### config.mk
export PLATFORM = ihp-sg13g2
export DESIGN_NAME = seg_scan_display
export DESIGN_NICKNAME = d
export VERILOG_FILES = /design/src/rtl/seg_scan_display.sv
export SDC_FILE = /design/constraint.sdc
export NUM_CORES = 1
export LEC_CHECK = 0
export BUFFER_PORTS_ARGS = -buffer_cell sg13g2_buf_2
export CAP_MARGIN = 30
export CELL_PAD_IN_SITES_DETAIL_PLACEMENT = 1
export CELL_PAD_IN_SITES_GLOBAL_PLACEMENT = 1
export CORE_MARGIN = 30
export CORE_UTILIZATION = 30
export DETAILED_ROUTE_END_ITERATION = 8
export GPL_TIMING_DRIVEN = 1
export PLACE_DENSITY_LB_ADDON = 0.1
export SLEW_MARGIN = 20
export SYNTH_ARGS = -nofsm -noshare
export SYNTH_HDL_FRONTEND = slang
export SYNTH_SLANG_ARGS = --single-unit
### constraint.sdc
create_clock -name clk -period 3.49 [get_ports clk]
set_clock_uncertainty 0.1 [all_clocks]
set_input_delay 0.1745 -clock clk [delete_from_list [all_inputs] [get_ports clk]]
set_output_delay 0.1745 -clock clk [all_outputs]
set_load 0.01 [all_outputs]
### src/rtl/seg_scan_display.sv
// seg_scan_display: multiplexed 7-segment scan driver for N common-anode digits.
// Each digit slot is BLANK_CYC cycles with every anode off, followed by DRIVE_CYC
// cycles driving that digit. New display words are staged in a pending register
// and only reach the shadow register at the start of digit 0, so a frame never
// mixes old and new data.
// Optional feature: define SEG_SCAN_DIM_EN to add a 4-bit 'bright' input that
// PWM-dims each digit during its DRIVE window.
module seg_scan_display #(
  parameter int N_DIGITS  = 8,
  parameter int DRIVE_CYC = 512,
  parameter int BLANK_CYC = 16
) (
  input  logic                  clk,
  input  logic                  rst,
  input  logic [4*N_DIGITS-1:0] disp_data,
  input  logic [N_DIGITS-1:0]   dp_mask,
  input  logic [N_DIGITS-1:0]   blank_mask,
  input  logic                  load,
`ifdef SEG_SCAN_DIM_EN
  input  logic [3:0]            bright,
`endif
  output logic [N_DIGITS-1:0]   digit_anode,
  output logic [7:0]            segment,
  output logic                  frame_start
);

  localparam int MAX_CYC = (DRIVE_CYC > BLANK_CYC) ? DRIVE_CYC : BLANK_CYC;
  localparam int CNT_W   = $clog2((MAX_CYC > 2) ? MAX_CYC : 2);
  localparam int IDX_W   = (N_DIGITS > 1) ? $clog2(N_DIGITS) : 1;

  localparam logic [CNT_W-1:0] DRIVE_LAST = CNT_W'(DRIVE_CYC - 1);
  localparam logic [CNT_W-1:0] BLANK_LAST = CNT_W'((BLANK_CYC > 0) ? BLANK_CYC - 1 : 0);
  localparam logic [IDX_W-1:0] IDX_LAST   = IDX_W'(N_DIGITS - 1);

  typedef enum logic {ST_BLANK, ST_DRIVE} state_e;

  // One complete display word: nibbles, decimal points and blanking flags.
  typedef struct packed {
    logic [4*N_DIGITS-1:0] data;
    logic [N_DIGITS-1:0]   dp;
    logic [N_DIGITS-1:0]   blank;
  } disp_t;

  state_e             state_q, state_d;
  logic [IDX_W-1:0]   idx_q, idx_d;
  logic [CNT_W-1:0]   cnt_q, cnt_d;
  disp_t              shadow_q, shadow_d;
  disp_t              pend_q, pend_d;
  logic               pend_vld_q, pend_vld_d;
  logic [N_DIGITS-1:0] anode_q, anode_d;
  logic [7:0]         seg_q, seg_d;
  logic               fs_q, fs_d;

  logic  enter_drive;
  logic  boundary;
  logic  lit;
  disp_t in_word;

  // Active-low gfedcba pattern for one hex nibble.
  function automatic logic [6:0] decode(input logic [3:0] nib);
    case (nib)
      4'h0: decode = 7'b1000000;
      4'h1: decode = 7'b1111001;
      4'h2: decode = 7'b0100100;
      4'h3: decode = 7'b0110000;
      4'h4: decode = 7'b0011001;
      4'h5: decode = 7'b0010010;
      4'h6: decode = 7'b0000010;
      4'h7: decode = 7'b1111000;
      4'h8: decode = 7'b0000000;
      4'h9: decode = 7'b0010000;
      4'hA: decode = 7'b0001000;
      4'hB: decode = 7'b0000011;
      4'hC: decode = 7'b1000110;
      4'hD: decode = 7'b0100001;
      4'hE: decode = 7'b0000110;
      default: decode = 7'b0001110;
    endcase
  endfunction

  assign in_word = '{data: disp_data, dp: dp_mask, blank: blank_mask};

  // Scan sequencer: slot timing, digit index and counter next-state.
  always_comb begin
    // NOTE: every variable gets a default before any branch so no latch is inferred.
    state_d     = state_q;
    idx_d       = idx_q;
    cnt_d       = cnt_q + CNT_W'(1);
    enter_drive = 1'b0;
    case (state_q)
      ST_BLANK: begin
        if ((BLANK_CYC == 0) || (cnt_q == BLANK_LAST)) begin
          state_d     = ST_DRIVE;
          cnt_d       = '0;
          enter_drive = 1'b1;
        end
      end
      ST_DRIVE: begin
        if (cnt_q == DRIVE_LAST) begin
          idx_d = (idx_q == IDX_LAST) ? '0 : idx_q + IDX_W'(1);
          cnt_d = '0;
          // With no gap the next digit's DRIVE starts immediately.
          if (BLANK_CYC == 0) enter_drive = 1'b1;
          else                state_d     = ST_BLANK;
        end
      end
      default: state_d = ST_BLANK;
    endcase
  end

  assign boundary = enter_drive && (idx_d == '0);

  // Anti-tear staging: loads park in pending, shadow moves only at the frame boundary.
  always_comb begin
    shadow_d   = shadow_q;
    pend_d     = pend_q;
    pend_vld_d = pend_vld_q;
    if (boundary) begin
      if (load)            shadow_d = in_word;
      else if (pend_vld_q) shadow_d = pend_q;
      pend_vld_d = 1'b0;
    end else if (load) begin
      pend_d     = in_word;
      pend_vld_d = 1'b1;
    end
  end

  // Pin values for the next cycle, derived from next state so anode and segment move together.
  always_comb begin
    anode_d = '1;
    seg_d   = 8'hFF;
    fs_d    = boundary;
    lit     = (state_d == ST_DRIVE) && !shadow_d.blank[idx_d];
`ifdef SEG_SCAN_DIM_EN
    lit     = lit && (4'(cnt_d) <= bright);
`endif
    if (lit) begin
      anode_d = ~(N_DIGITS'(1) << idx_d);
      seg_d   = {~shadow_d.dp[idx_d], decode(shadow_d.data[idx_d*4 +: 4])};
    end
  end

  // State, staging and output registers with synchronous reset.
  always_ff @(posedge clk) begin
    // NOTE: sequential state uses non-blocking assignments so every flop samples pre-edge values.
    if (rst) begin
      state_q    <= ST_BLANK;
      idx_q      <= '0;
      cnt_q      <= '0;
      shadow_q   <= '0;
      pend_q     <= '0;
      pend_vld_q <= 1'b0;
      anode_q    <= '1;
      seg_q      <= 8'hFF;
      fs_q       <= 1'b0;
    end else begin
      state_q    <= state_d;
      idx_q      <= idx_d;
      cnt_q      <= cnt_d;
      shadow_q   <= shadow_d;
      pend_q     <= pend_d;
      pend_vld_q <= pend_vld_d;
      anode_q    <= anode_d;
      seg_q      <= seg_d;
      fs_q       <= fs_d;
    end
  end

  assign digit_anode = anode_q;
  assign segment     = seg_q;
  assign frame_start = fs_q;

endmodule

# Yosys cells after proc, flatten, opt, wreduce, memory -nomap -nowiden
# Memory sizes are Yosys's and may differ from the RTL's. A register that Yosys moved wholly into a read port is not among the register bits.
# Cells that the tools add are included.
[op_classes] add_sub_neg=2 n_lt_le_gt_ge=1 n_eq_ne=3 shifts=2 n_mux=17 bitwise=5 reduce_logical=7
[op_table] op="48-bit two-way mux" count=3
[op_table] op="32-bit by 6-bit variable part select with 4-bit output" count=1
[op_table] op="9-bit two-way mux" count=2
[op_table] op="9-bit one-hot mux with 2 select lines" count=1
[op_table] op="9-bit by 1-bit adder with 9-bit output, second input constant" count=1
[op_table] op="9-bit by 4-bit equality test with 1-bit output, second input constant" count=1
[op_table] op="9-bit equality test, second input constant" count=1
[op_table] op="3-bit two-way mux" count=3
[op_table] op="8-bit NOT" count=1
[op_table] op="1-bit by 3-bit << shifter with 8-bit output, first input constant" count=1
[op_table] op="1-bit binary-select mux with 3-bit select" count=2
[op_table] op="1-bit two-way mux" count=5
[op_table] op="3-bit by 4-bit less-than comparator with 1-bit output, second input constant" count=1
[op_table] op="1-bit NOT" count=4
[op_table] op="2-bit OR reduction" count=2
[op_table] op="3-bit by 1-bit adder with 3-bit output, second input constant" count=1
[op_table] op="3-bit equality test, second input constant" count=1
[op_table] op="3-bit logical NOT" count=1
[op_table] op="1-bit logical AND" count=2
[op_table] op="1-bit one-hot mux with 2 select lines" count=1
[op_table] op="2-bit AND reduction" count=1
[op_table] op="1-bit logical NOT" count=1
[word_totals] regBits=127 mem_bits_ro=112 input_bits=51 output_inout_bits=17 wordCells=51 n_memories=1
[mem_list] memory="(no name shown)" depth=16 word_bits=7 rd=1 rd_clocked_by_memory_dff=1 wr=0 line="61" source="case (nib)"

# Longest topological paths before layout
# Gate-level depths: netlist (run 1).
[logic_depth] ltp_word=13 ltp_mapped=15 mapped_depth_nobuf=9

# Least setup slack after synthesis (run 1)
# Ideal clock, no wire load.
[synth_path] path_type="reg-to-reg" start="register cnt_q[6]" end="register seg_q[6], in the netlist segment[6]" setup_time_ps=119 arrival_time_ps=1696 required_ps=3271 path_slack_ps=1575 stages_incl_launch_ff=15 n_path_buf=5 period_less_slack_ps=1915 path_cell_list="dfrbpq_1 buf_8 nor4_2 and4_1 buf_4 buf_8 nand2_1 buf_2 o21ai_1 a21oi_1 a221oi_1 a21o_2 buf_4 o21ai_1 a21o_1"
[synth_via] elab_chain_cells=12 word_cells_on_any_way=18 cone_classes="eq/ne (2); shift (1); mux (9); bitwise (1); reduce/logical (5)"
[synth_lines] item="start, declared" line="46" source="logic [CNT_W-1:0] cnt_q, cnt_d;"
[synth_lines] item="start signal, assigned" line="159" source="cnt_q <= cnt_d;"
[synth_lines] item="9-bit equality test" line="99" source="if (cnt_q == DRIVE_LAST) begin"
[synth_lines] item="3-bit two-way mux" line="99"
[synth_lines] item="3-bit two-way mux" line="90" source="case (state_q)"
[synth_lines] item="3-bit logical NOT" line="111" source="assign boundary = enter_drive && (idx_d == '0);"
[synth_lines] item="1-bit logical AND" line="111"
[synth_lines] item="48-bit two-way mux" line="118" source="if (boundary) begin"
[synth_lines] item="1-bit binary-select mux with 3-bit select" line="133" source="lit = (state_d == ST_DRIVE) && !shadow_d.blank[idx_d];"
[synth_lines] item="1-bit two-way mux (not written as such)" line="133"
[synth_lines] item="1-bit logical NOT" line="133"
[synth_lines] item="1-bit logical AND" line="133"
[synth_lines] item="1-bit NOT (no source line)"
[synth_lines] item="2-bit OR reduction (no source line)"
[synth_lines] item="end, declared" line="51" source="logic [7:0] seg_q, seg_d;"
# Parallel ways exist; a longest one is shown, timed or not. The select of a mux whose other input is x is not followed.
# A chain may end at the register's enable or synchronous reset.

# Worst setup path after layout (run 1)
[layout_path] start="register cnt_q[0]" end="register seg_q[0], in the netlist segment[0]"
# Same word-level chain as after synthesis.

==> results.cfg, run 1 <==
[setup_path]
worst-path-max-fanout = 8
worstSetupPathType = flip-flop to flip-flop
slowest_delay_ps = 410
worstPathRequired_ps = 3640
cp_slowest_cell = nor3_2
start_kind = flip-flop
crit_chain = nand4_1, nor3_2, buf_1, nor4_1, nor4_2, nand4_1, a221oi_1, buf_1, or3_1, o21ai_1, nand3b_1
critPathArrivalTime_ps = 2900
endpoint_kind = flip-flop
r2r_cells = 11

[global_routing]
grt_remaining_overflow = 0
antenna_found_initial = 0
grt_pass1_vias = 7558
grt_first_pass_wirelength_mm = 54.3
grt_max_degree = 17
grtUsageTotal = 0.0654

[layout]
design_area_mm2 = 0.0170
drive_above_1_share = 0.109
nets = 1249
multi_input_area_mm2 = 0.00601
antenna_cells = 0
fin_cells = 1197
nFillCells = 3133
syn_to_final_growth_pct = 28.2
post-route-util = 0.389
seqCellArea_mm2 = 0.00622

[floorplanning]
design.core.area_mm2 = 0.0436
start_util = 0.304
n_tap_cell = 0
fp-row-count = 55
die_y_um = 270
fp.dieW_um = 270
die_area_mm2 = 0.0729
io_pins = 68

[clock_tree]
h-tree-depth = 5
clock_latency_ps = 380
cts_setup_buffers = 0
numCtsBuffers = 49
cts_tree = built
clk_path_buf_depth = 3
cts.sinks = 127
path_clk_slew_ps = 20
clockRootBuffer = buf_8

[pwr]
combPwrFrac = 0.043
cellLeakagePower_nw = 1660
power_density_mw_per_mm2 = 241
switchingPower_uw = 678
seqPwrFrac = 0.487
ir_worst_vdd_v = 0.00371
switching_share = 0.165
clockPowerShare = 0.470
p_int_mw = 3.42
p_total_mw = 4.10

[place]
dp_cells = 1097
place.port_buffers = 67
dp_hpwl_mm = 27.3
post_dp_cell_area_mm2 = 0.0146
gp_congestion = 0.503
dp_slack_ps = 765

[sta]
max_freq_mhz = 364
timing.hold.ws_ps = 114
fin_tns_setup_ps = 0
maxSlewViolCount = 0
worst_pin_slew_ps = 659
final-hold-violation-count = 0
drv_fanout = 1
slew_headroom = 0.737
setup_ws_ps = 741
post-route-period-util = 0.788
setup_viol = 0
fin_crit_ps = 2750
rsz0062_at_grt = no

[logic_synthesis]
ys_ff_latch = 127
avgSynthCellArea_um2 = 14.8
netlist_instances = 893
synth_common_cells = nand2_1 (155), dfrbpq_1 (127), a21oi_1 (104), o21ai_1 (71), nor2_1 (64)
syn-cell-area_mm2 = 0.0132
yosys.area.top_type = dfrbpq_1
yosysSeqAreaShare = 0.470
ys_types = 35
synth_flop_cell = dfrbpq_1
yosys-top-cells-area = dfrbpq_1 (47%), nand2_1 (8.5%), a21oi_1 (7.1%)
synth_most_common_cell = nand2_1
yosysWarnings = 1
yosysTopAreaCellShare = 0.470

[routing]
metal2Wirelength_mm = 18.0
drcViolationCount = 0
wl_metal4_um = 473
routedWlPerCell_um = 29.2
totalWireLength_mm = 35.0
drt_iter0_markers = 322
dr_wl_metal3_mm = 16.5
num_vias = 6915
via_per_inst = 5.78
dr.pass1.iters = 4
ant_nets = 0

[worst_hold_path]
whs_path_depth = 4
hold_class = input port to flip-flop

[run_status]
failed_checks = fanout limit
status = complete, but fails checks

[flow_run]
drv_cap = 0
## path summary, 6_finish.rpt
path | startpoint | endpoint | slack (ps)
max | cnt_q[0]$_SDFF_PP0_ | segment[0]$_SDFF_PP1_ | 740
min | load | shadow_q[2]$_SDFF_PP0_ | 110
max reg2reg | cnt_q[0]$_SDFF_PP0_ | segment[0]$_SDFF_PP1_ | 740
min reg2reg | pend_q[18]$_SDFFE_PP0P_ | pend_q[18]$_SDFFE_PP0P_ | 200
## routing by layer
layer	global-route usage	up-vias	part of all wire
Metal1	-	3663	-
Metal2	0.155	3188	0.52
Metal3	0.110	60	0.47
Metal4	0	4	0.014
Metal5	0	-	0.00046
## area by class of cell
cell class	instances	area share
Sequential cell	127	0.367
Multi-Input combinational cell	650	0.354
Timing Repair Buffer	210	0.125
Clock buffer	49	0.0886
Tie cell	127	0.0543
Inverter	33	0.0106
Clock inverter	1	0.000321
## registers in the layout, indices dropped and copies added (netlist names)
register     cells
state_q          1
pend_vld_q       1
pend_q          48
digit_anode      8
idx_q            3
cnt_q            9
shadow_q        48
segment          8
frame_start      1
## layout by cell type, fill, tap and decap left out
cell type and n:
a21o_2 1, nor4_1 16, inv_1 34, buf_8 34
nor2_1 64, mux2_1 6, nor3_2 1, tiehi 127
dfrbpq_1 127, or2_1 27, xor2_1 5, nor4_2 5
and2_1 19, nor3_1 11, buf_16 16, o21ai_1 71
nand3b_1 5, buf_4 1, buf_2 70, a22oi_1 14
and4_1 7, nand4_1 17, nand2_1 155, dlygate4sd3_1 50
buf_1 88, a21o_1 2, nand2b_1 15, a221oi_1 24
nand3_1 49, nor2b_1 16, a21oi_1 104, nor2b_2 1
or3_1 2, or4_1 3, nor2_2 1, and3_1 2
xnor2_1 7
## cell families (layout without fill, tap and decap cells)
| logic type | after synthesis | after routing | synth area share |
|---|---|---|---|
| flip-flops | 127 | 127 | 0.470 |
| AO/OA/AOI/OAI | 216 | 216 | 0.161 |
| other | 1 | 127 | 0.000548 |
| XOR/XNOR | 12 | 12 | 0.0132 |
| multiplexers | 6 | 6 | 0.00822 |
| AND/OR/NAND/NOR | 416 | 416 | 0.272 |
| buffers and inverters | 115 | 293 | 0.0756 |
## critical path, delay by kind of cell, from the launching register on
family,cells,cell delay [ps]
buf+inv,2,510
compound gates,2,380
flops,1,230
simple gates,7,1420
## repair_timing
item	4_1_cts	5_1_grt
hold buffers	50	0
gates resized for setup	0	0
hold endpoints to repair	86	0
## power groups by stage
| stage | combinational, mW | sequential (mW) | clock [mW] |
|---|---|---|---|
| 6_report | 0.177 | 2.00 | 1.92 |
| 5_1_grt | 0.202 | 2.00 | 2.04 |
| 4_1_cts | 0.179 | 2.00 | 1.96 |
| 3_5_place_dp | 0.145 | 2.01 | 0 |
| 3_3_place_gp | 0.144 | 2.01 | 0 |
| 2_1_floorplan | 0.0832 | 2.00 | 0 |
No activity file was read; power rests on OpenSTA's default activity.
==> run 2: changes to the inputs <==
==> constraint.sdc (replaced) <==
create_clock -name clk -period 2.7 [get_ports clk]
set_clock_uncertainty 0.1 [all_clocks]
set_input_delay 0.135 -clock clk [delete_from_list [all_inputs] [get_ports clk]]
set_output_delay 0.135 -clock clk [all_outputs]
set_load 0.01 [all_outputs]
==> results.cfg, run 2 (synthesis gave the netlist of run 1 again) <==
[pwr]
ir_worst_vdd_v = 0.00297
power_density_mw_per_mm2 = 308
switching_share = 0.166
p_int_mw = 4.42
cellLeakagePower_nw = 1640
clockPowerShare = 0.470
switchingPower_uw = 880
seqPwrFrac = 0.487
combPwrFrac = 0.043
p_total_mw = 5.30

[layout]
seqCellArea_mm2 = 0.00622
antenna_cells = 0
drive_above_1_share = 0.112
multi_input_area_mm2 = 0.00601
syn_to_final_growth_pct = 29.8
nFillCells = 3142
fin_cells = 1226
design_area_mm2 = 0.0172
mostFrequentLayoutCells = nand2_1 (155), dfrbpq_1 (127), tiehi (127)
largestRegisters = pend_q (48), shadow_q (48), cnt_q (9)
nets = 1278
post-route-util = 0.394
final_common_cell = nand2_1

[clock_tree]
numCtsBuffers = 49
h-tree-depth = 5
clk_path_buf_depth = 3
clockRootBuffer = buf_8
clock_latency_ps = 370
cts.sinks = 127
path_clk_slew_ps = 20
cts_tree = built

[sta]
max_freq_mhz = 399
setup_ws_ps = 195
post-route-period-util = 0.928
maxSlewViolCount = 0
drv_fanout = 1
rsz0062_at_grt = yes
worst_pin_slew_ps = 371
fin_tns_setup_ps = 0
slew_headroom = 0.852
timing.hold.ws_ps = 107
setup_viol = 0
fin_crit_ps = 2500
final-hold-violation-count = 0

[routing]
drcViolationCount = 0
dr_wl_metal3_mm = 16.4
num_vias = 6989
wl_metal4_um = 447
ant_nets = 0
dr.pass1.iters = 4
totalWireLength_mm = 35.3
routedWlPerCell_um = 28.8
metal2Wirelength_mm = 18.5
via_per_inst = 5.70
drt_iter0_markers = 305

[place]
dp_cells = 1122
post_dp_cell_area_mm2 = 0.0148
gp_congestion = 0.502
place.port_buffers = 67
dp_hpwl_mm = 27.8
dp_slack_ps = 198

[setup_path]
worstPathRequired_ps = 2840
worstSetupPathType = flip-flop to flip-flop
worst-path-max-fanout = 8
start_kind = flip-flop
critPathArrivalTime_ps = 2640
endpoint_kind = flip-flop

[floorplanning]
io_pins = 68
die_y_um = 270
n_tap_cell = 0
die_area_mm2 = 0.0729
fp.dieW_um = 270
start_util = 0.304
fp-row-count = 55
design.core.area_mm2 = 0.0436

[global_routing]
grtUsageTotal = 0.0655
grt_remaining_overflow = 0
grt_first_pass_wirelength_mm = 54.5
grt_pass1_vias = 7665
antenna_found_initial = 0
grt_max_degree = 17

[run_status]
status = complete, but fails checks
failed_checks = fanout limit

[worst_hold_path]
hold_class = input port to flip-flop

[flow_run]
drv_cap = 0
## run 2: cell types whose count changed in the layout (fill, tap and decap cells not counted), sizes merged
cell,before,now
buf,209,239
dlygate4sd3,50,49
## run 2: power groups by stage
stage	logic (mW)	clock network (mW)	registers (mW)
final	0.228	2.49	2.58
after global routing	0.258	2.62	2.58
after CTS	0.230	2.53	2.58
after detailed placement	0.185	0	2.60
after global placement	0.184	0	2.60
after floorplan	0.107	0	2.59
## run 2: metal layers
metal   track usage  share of wire  up-vias
Metal5            0        0.00020        -
Metal4            0          0.013        2
Metal3        0.110           0.46       59
Metal2        0.156           0.52     3209
Metal1            -              -     3719
## run 2: final timing paths
check	start	to	slack [ps]	cells past startpoint
worst max register to register	cnt_q[7]$_SDFF_PP0_	segment[0]$_SDFF_PP1_	200	12
worst max-delay path	cnt_q[7]$_SDFF_PP0_	segment[0]$_SDFF_PP1_	200	12
worst min-delay path	load	shadow_q[4]$_SDFF_PP0_	110	4
worst min register to register	pend_q[8]$_SDFFE_PP0P_	pend_q[8]$_SDFFE_PP0P_	200	2
## run 2: final cells by class
cell class | count | area share
inverters | 33 | 0.0104
repair buffers | 239 | 0.137
clock buffers | 49 | 0.0875
tie cells | 127 | 0.0536
clock inverters | 1 | 0.000317
flip-flops and latches | 127 | 0.362
multi-input cells | 650 | 0.350
## run 2: critical path: stages (launching register included)
cell and delay [ps]:
dfrbpq_1 230, nand4_1 300, nor3_2 270, buf_2 210
buf_8 110, nor4_1 50, nor4_2 200, nand4_1 140
a221oi_1 210, buf_1 230, or3_1 150, o21ai_1 60
nand3b_1 100
## run 2: repair_timing
item                                    4_1_cts  5_1_grt
hold buffers                                 49        0
setup buffers                                 0        5
endpoints found under the setup margin        0        3
hold endpoints to repair                     91        0
gates resized for setup                       0        0
==> run 3: changes to the inputs <==
--- a/config.mk
+++ b/config.mk
@@ -8,7 +8,7 @@
 export BUFFER_PORTS_ARGS = -buffer_cell sg13g2_buf_2
 export CAP_MARGIN = 30
 export CELL_PAD_IN_SITES_DETAIL_PLACEMENT = 1
-export CELL_PAD_IN_SITES_GLOBAL_PLACEMENT = 1
+export CELL_PAD_IN_SITES_GLOBAL_PLACEMENT = 2
 export CORE_MARGIN = 30
 export CORE_UTILIZATION = 30
 export DETAILED_ROUTE_END_ITERATION = 8
==> results.cfg, run 3 (synthesis gave the netlist of run 1 again) <==
[routing]
via_per_inst = 5.72
totalWireLength_mm = 35.4
routedWlPerCell_um = 29.1
ant_nets = 0
dr.pass1.iters = 4
drcViolationCount = 0
num_vias = 6961
drt_iter0_markers = 295

[run_status]
status = complete, but fails checks
failed_checks = fanout limit

[layout]
largestRegisters = pend_q (48), shadow_q (48), cnt_q (9)
nFillCells = 3114
syn_to_final_growth_pct = 29.3
antenna_cells = 0
drive_above_1_share = 0.110
seqCellArea_mm2 = 0.00622
multi_input_area_mm2 = 0.00601
fin_cells = 1218
final_common_cell = nand2_1
design_area_mm2 = 0.0171
nets = 1270
mostFrequentLayoutCells = nand2_1 (155), dfrbpq_1 (127), tiehi (127)

[floorplanning]
fp.dieW_um = 270
fp-row-count = 55
die_area_mm2 = 0.0729
start_util = 0.304
die_y_um = 270
io_pins = 68
n_tap_cell = 0
design.core.area_mm2 = 0.0436

[pwr]
power_density_mw_per_mm2 = 310
p_total_mw = 5.30
ir_worst_vdd_v = 0.0103
cellLeakagePower_nw = 1650

[place]
dp_hpwl_mm = 27.9
gp_congestion = 0.502
dp_cells = 1116
place.port_buffers = 67
post_dp_cell_area_mm2 = 0.0148

[clock_tree]
cts.sinks = 127
h-tree-depth = 5
post_cts_resized = 0
clockRootBuffer = buf_8
cts_tree = built
clk_path_buf_depth = 3
clock_latency_ps = 380
path_clk_slew_ps = 20
numCtsBuffers = 49

[global_routing]
grtUsageTotal = 0.0655
grt_remaining_overflow = 0
antenna_found_initial = 0
grt_pass1_vias = 7714
grt_first_pass_wirelength_mm = 54.6
grt_max_degree = 17

[worst_hold_path]
hold_path.startpoint = pend_q[4]$_SDFFE_PP0P_
hold_class = flip-flop to flip-flop
whs_path_depth = 2

[setup_path]
r2r_cells = 11
worstSetupPathType = flip-flop to flip-flop
cp_slowest_cell = nand4_1
start_kind = flip-flop
worstPathRequired_ps = 2850
rr_startpoint = cnt_q[6]$_SDFF_PP0_
slowest_delay_ps = 340
critPathArrivalTime_ps = 2600
critPathTopFamily = simple AND/OR/NAND/NOR gates
crit_chain = nand4_1, nor3_2, buf_1, nor4_1, or4_1, nand3_1, nand4_1, buf_1, o21ai_1, a21oi_1, or2_1
worst-path-max-fanout = 8
endpoint_kind = flip-flop
crit_buf_inv = 2
startpoint = cnt_q[6]$_SDFF_PP0_
worst-path-stages = 11

[sta]
post-route-period-util = 0.905
final-hold-violation-count = 0
setup_viol = 0
maxSlewViolCount = 0
slew_headroom = 0.835
drv_fanout = 1
fin_tns_setup_ps = 0
rsz0062_at_grt = no
worst_pin_slew_ps = 415
max_freq_mhz = 409
fin_crit_ps = 2440

[flow_run]
drv_cap = 0
## run 3: changes by cell type in the layout (fill, tap and decap cells not counted), sizes merged
cell,delta
buf,-9
dlygate4sd3,+1
## run 3: final timing paths
kind	endpoint	slack, ps
setup / recovery	segment[5]$_SDFF_PP1_	260
hold / removal	pend_q[4]$_SDFFE_PP0P_	190
setup reg to reg	segment[5]$_SDFF_PP1_	260
hold reg to reg	pend_q[4]$_SDFFE_PP0P_	190
## run 3: cell type report
cell class	count	area share
tie	127	0.0538
clock buffer	49	0.0879
timing repair buffer	231	0.133
sequential	127	0.363
inverter	33	0.0105
multi-input combinational	650	0.351
clock inverter	1	0.000318
## run 3: power breakdown
part	total, mW	switching (mW)	internal [mW]
logic	0.227	0.127	0.100
clock network	2.50	0.740	1.76
registers	2.58	0.0158	2.56
total	5.30	0.883	4.42
## run 3: worst register-to-register path, stage by stage (launching register included)
cell      delay [ps]
dfrbpq_1         250
nand4_1          230
nor3_2           320
buf_1            260
nor4_1            80
or4_1            240
nand3_1           60
nand4_1          340
buf_1            170
o21ai_1          100
a21oi_1           80
or2_1            110
## run 3: metrics by stage
step	util	hold slack, ps	setup WS (ps)
floorplan	-	103	785
detailed placement	0.339	191	190
global route	0.393	194	20.1
CTS	0.392	192	172
global placement	0.339	190	165
finish	0.393	194	256
## run 3: layer usage
| metal | part of all wire | wire length (µm) | track usage | up-vias |
|---|---|---|---|---|
| Metal2 | 0.52 | 18400 | 0.155 | 3211 |
| Metal5 | 0 | 0 | 0 | - |
| Metal3 | 0.47 | 16600 | 0.111 | 55 |
| Metal1 | - | - | - | 3695 |
| Metal4 | 0.012 | 435 | 0 | 0 |
## run 3: what timing repair did
item                                    4_1_cts  5_1_grt
endpoints found under the setup margin        0       10
hold buffers                                 50        0
setup buffers                                 0        2
hold endpoints to repair                     92        0
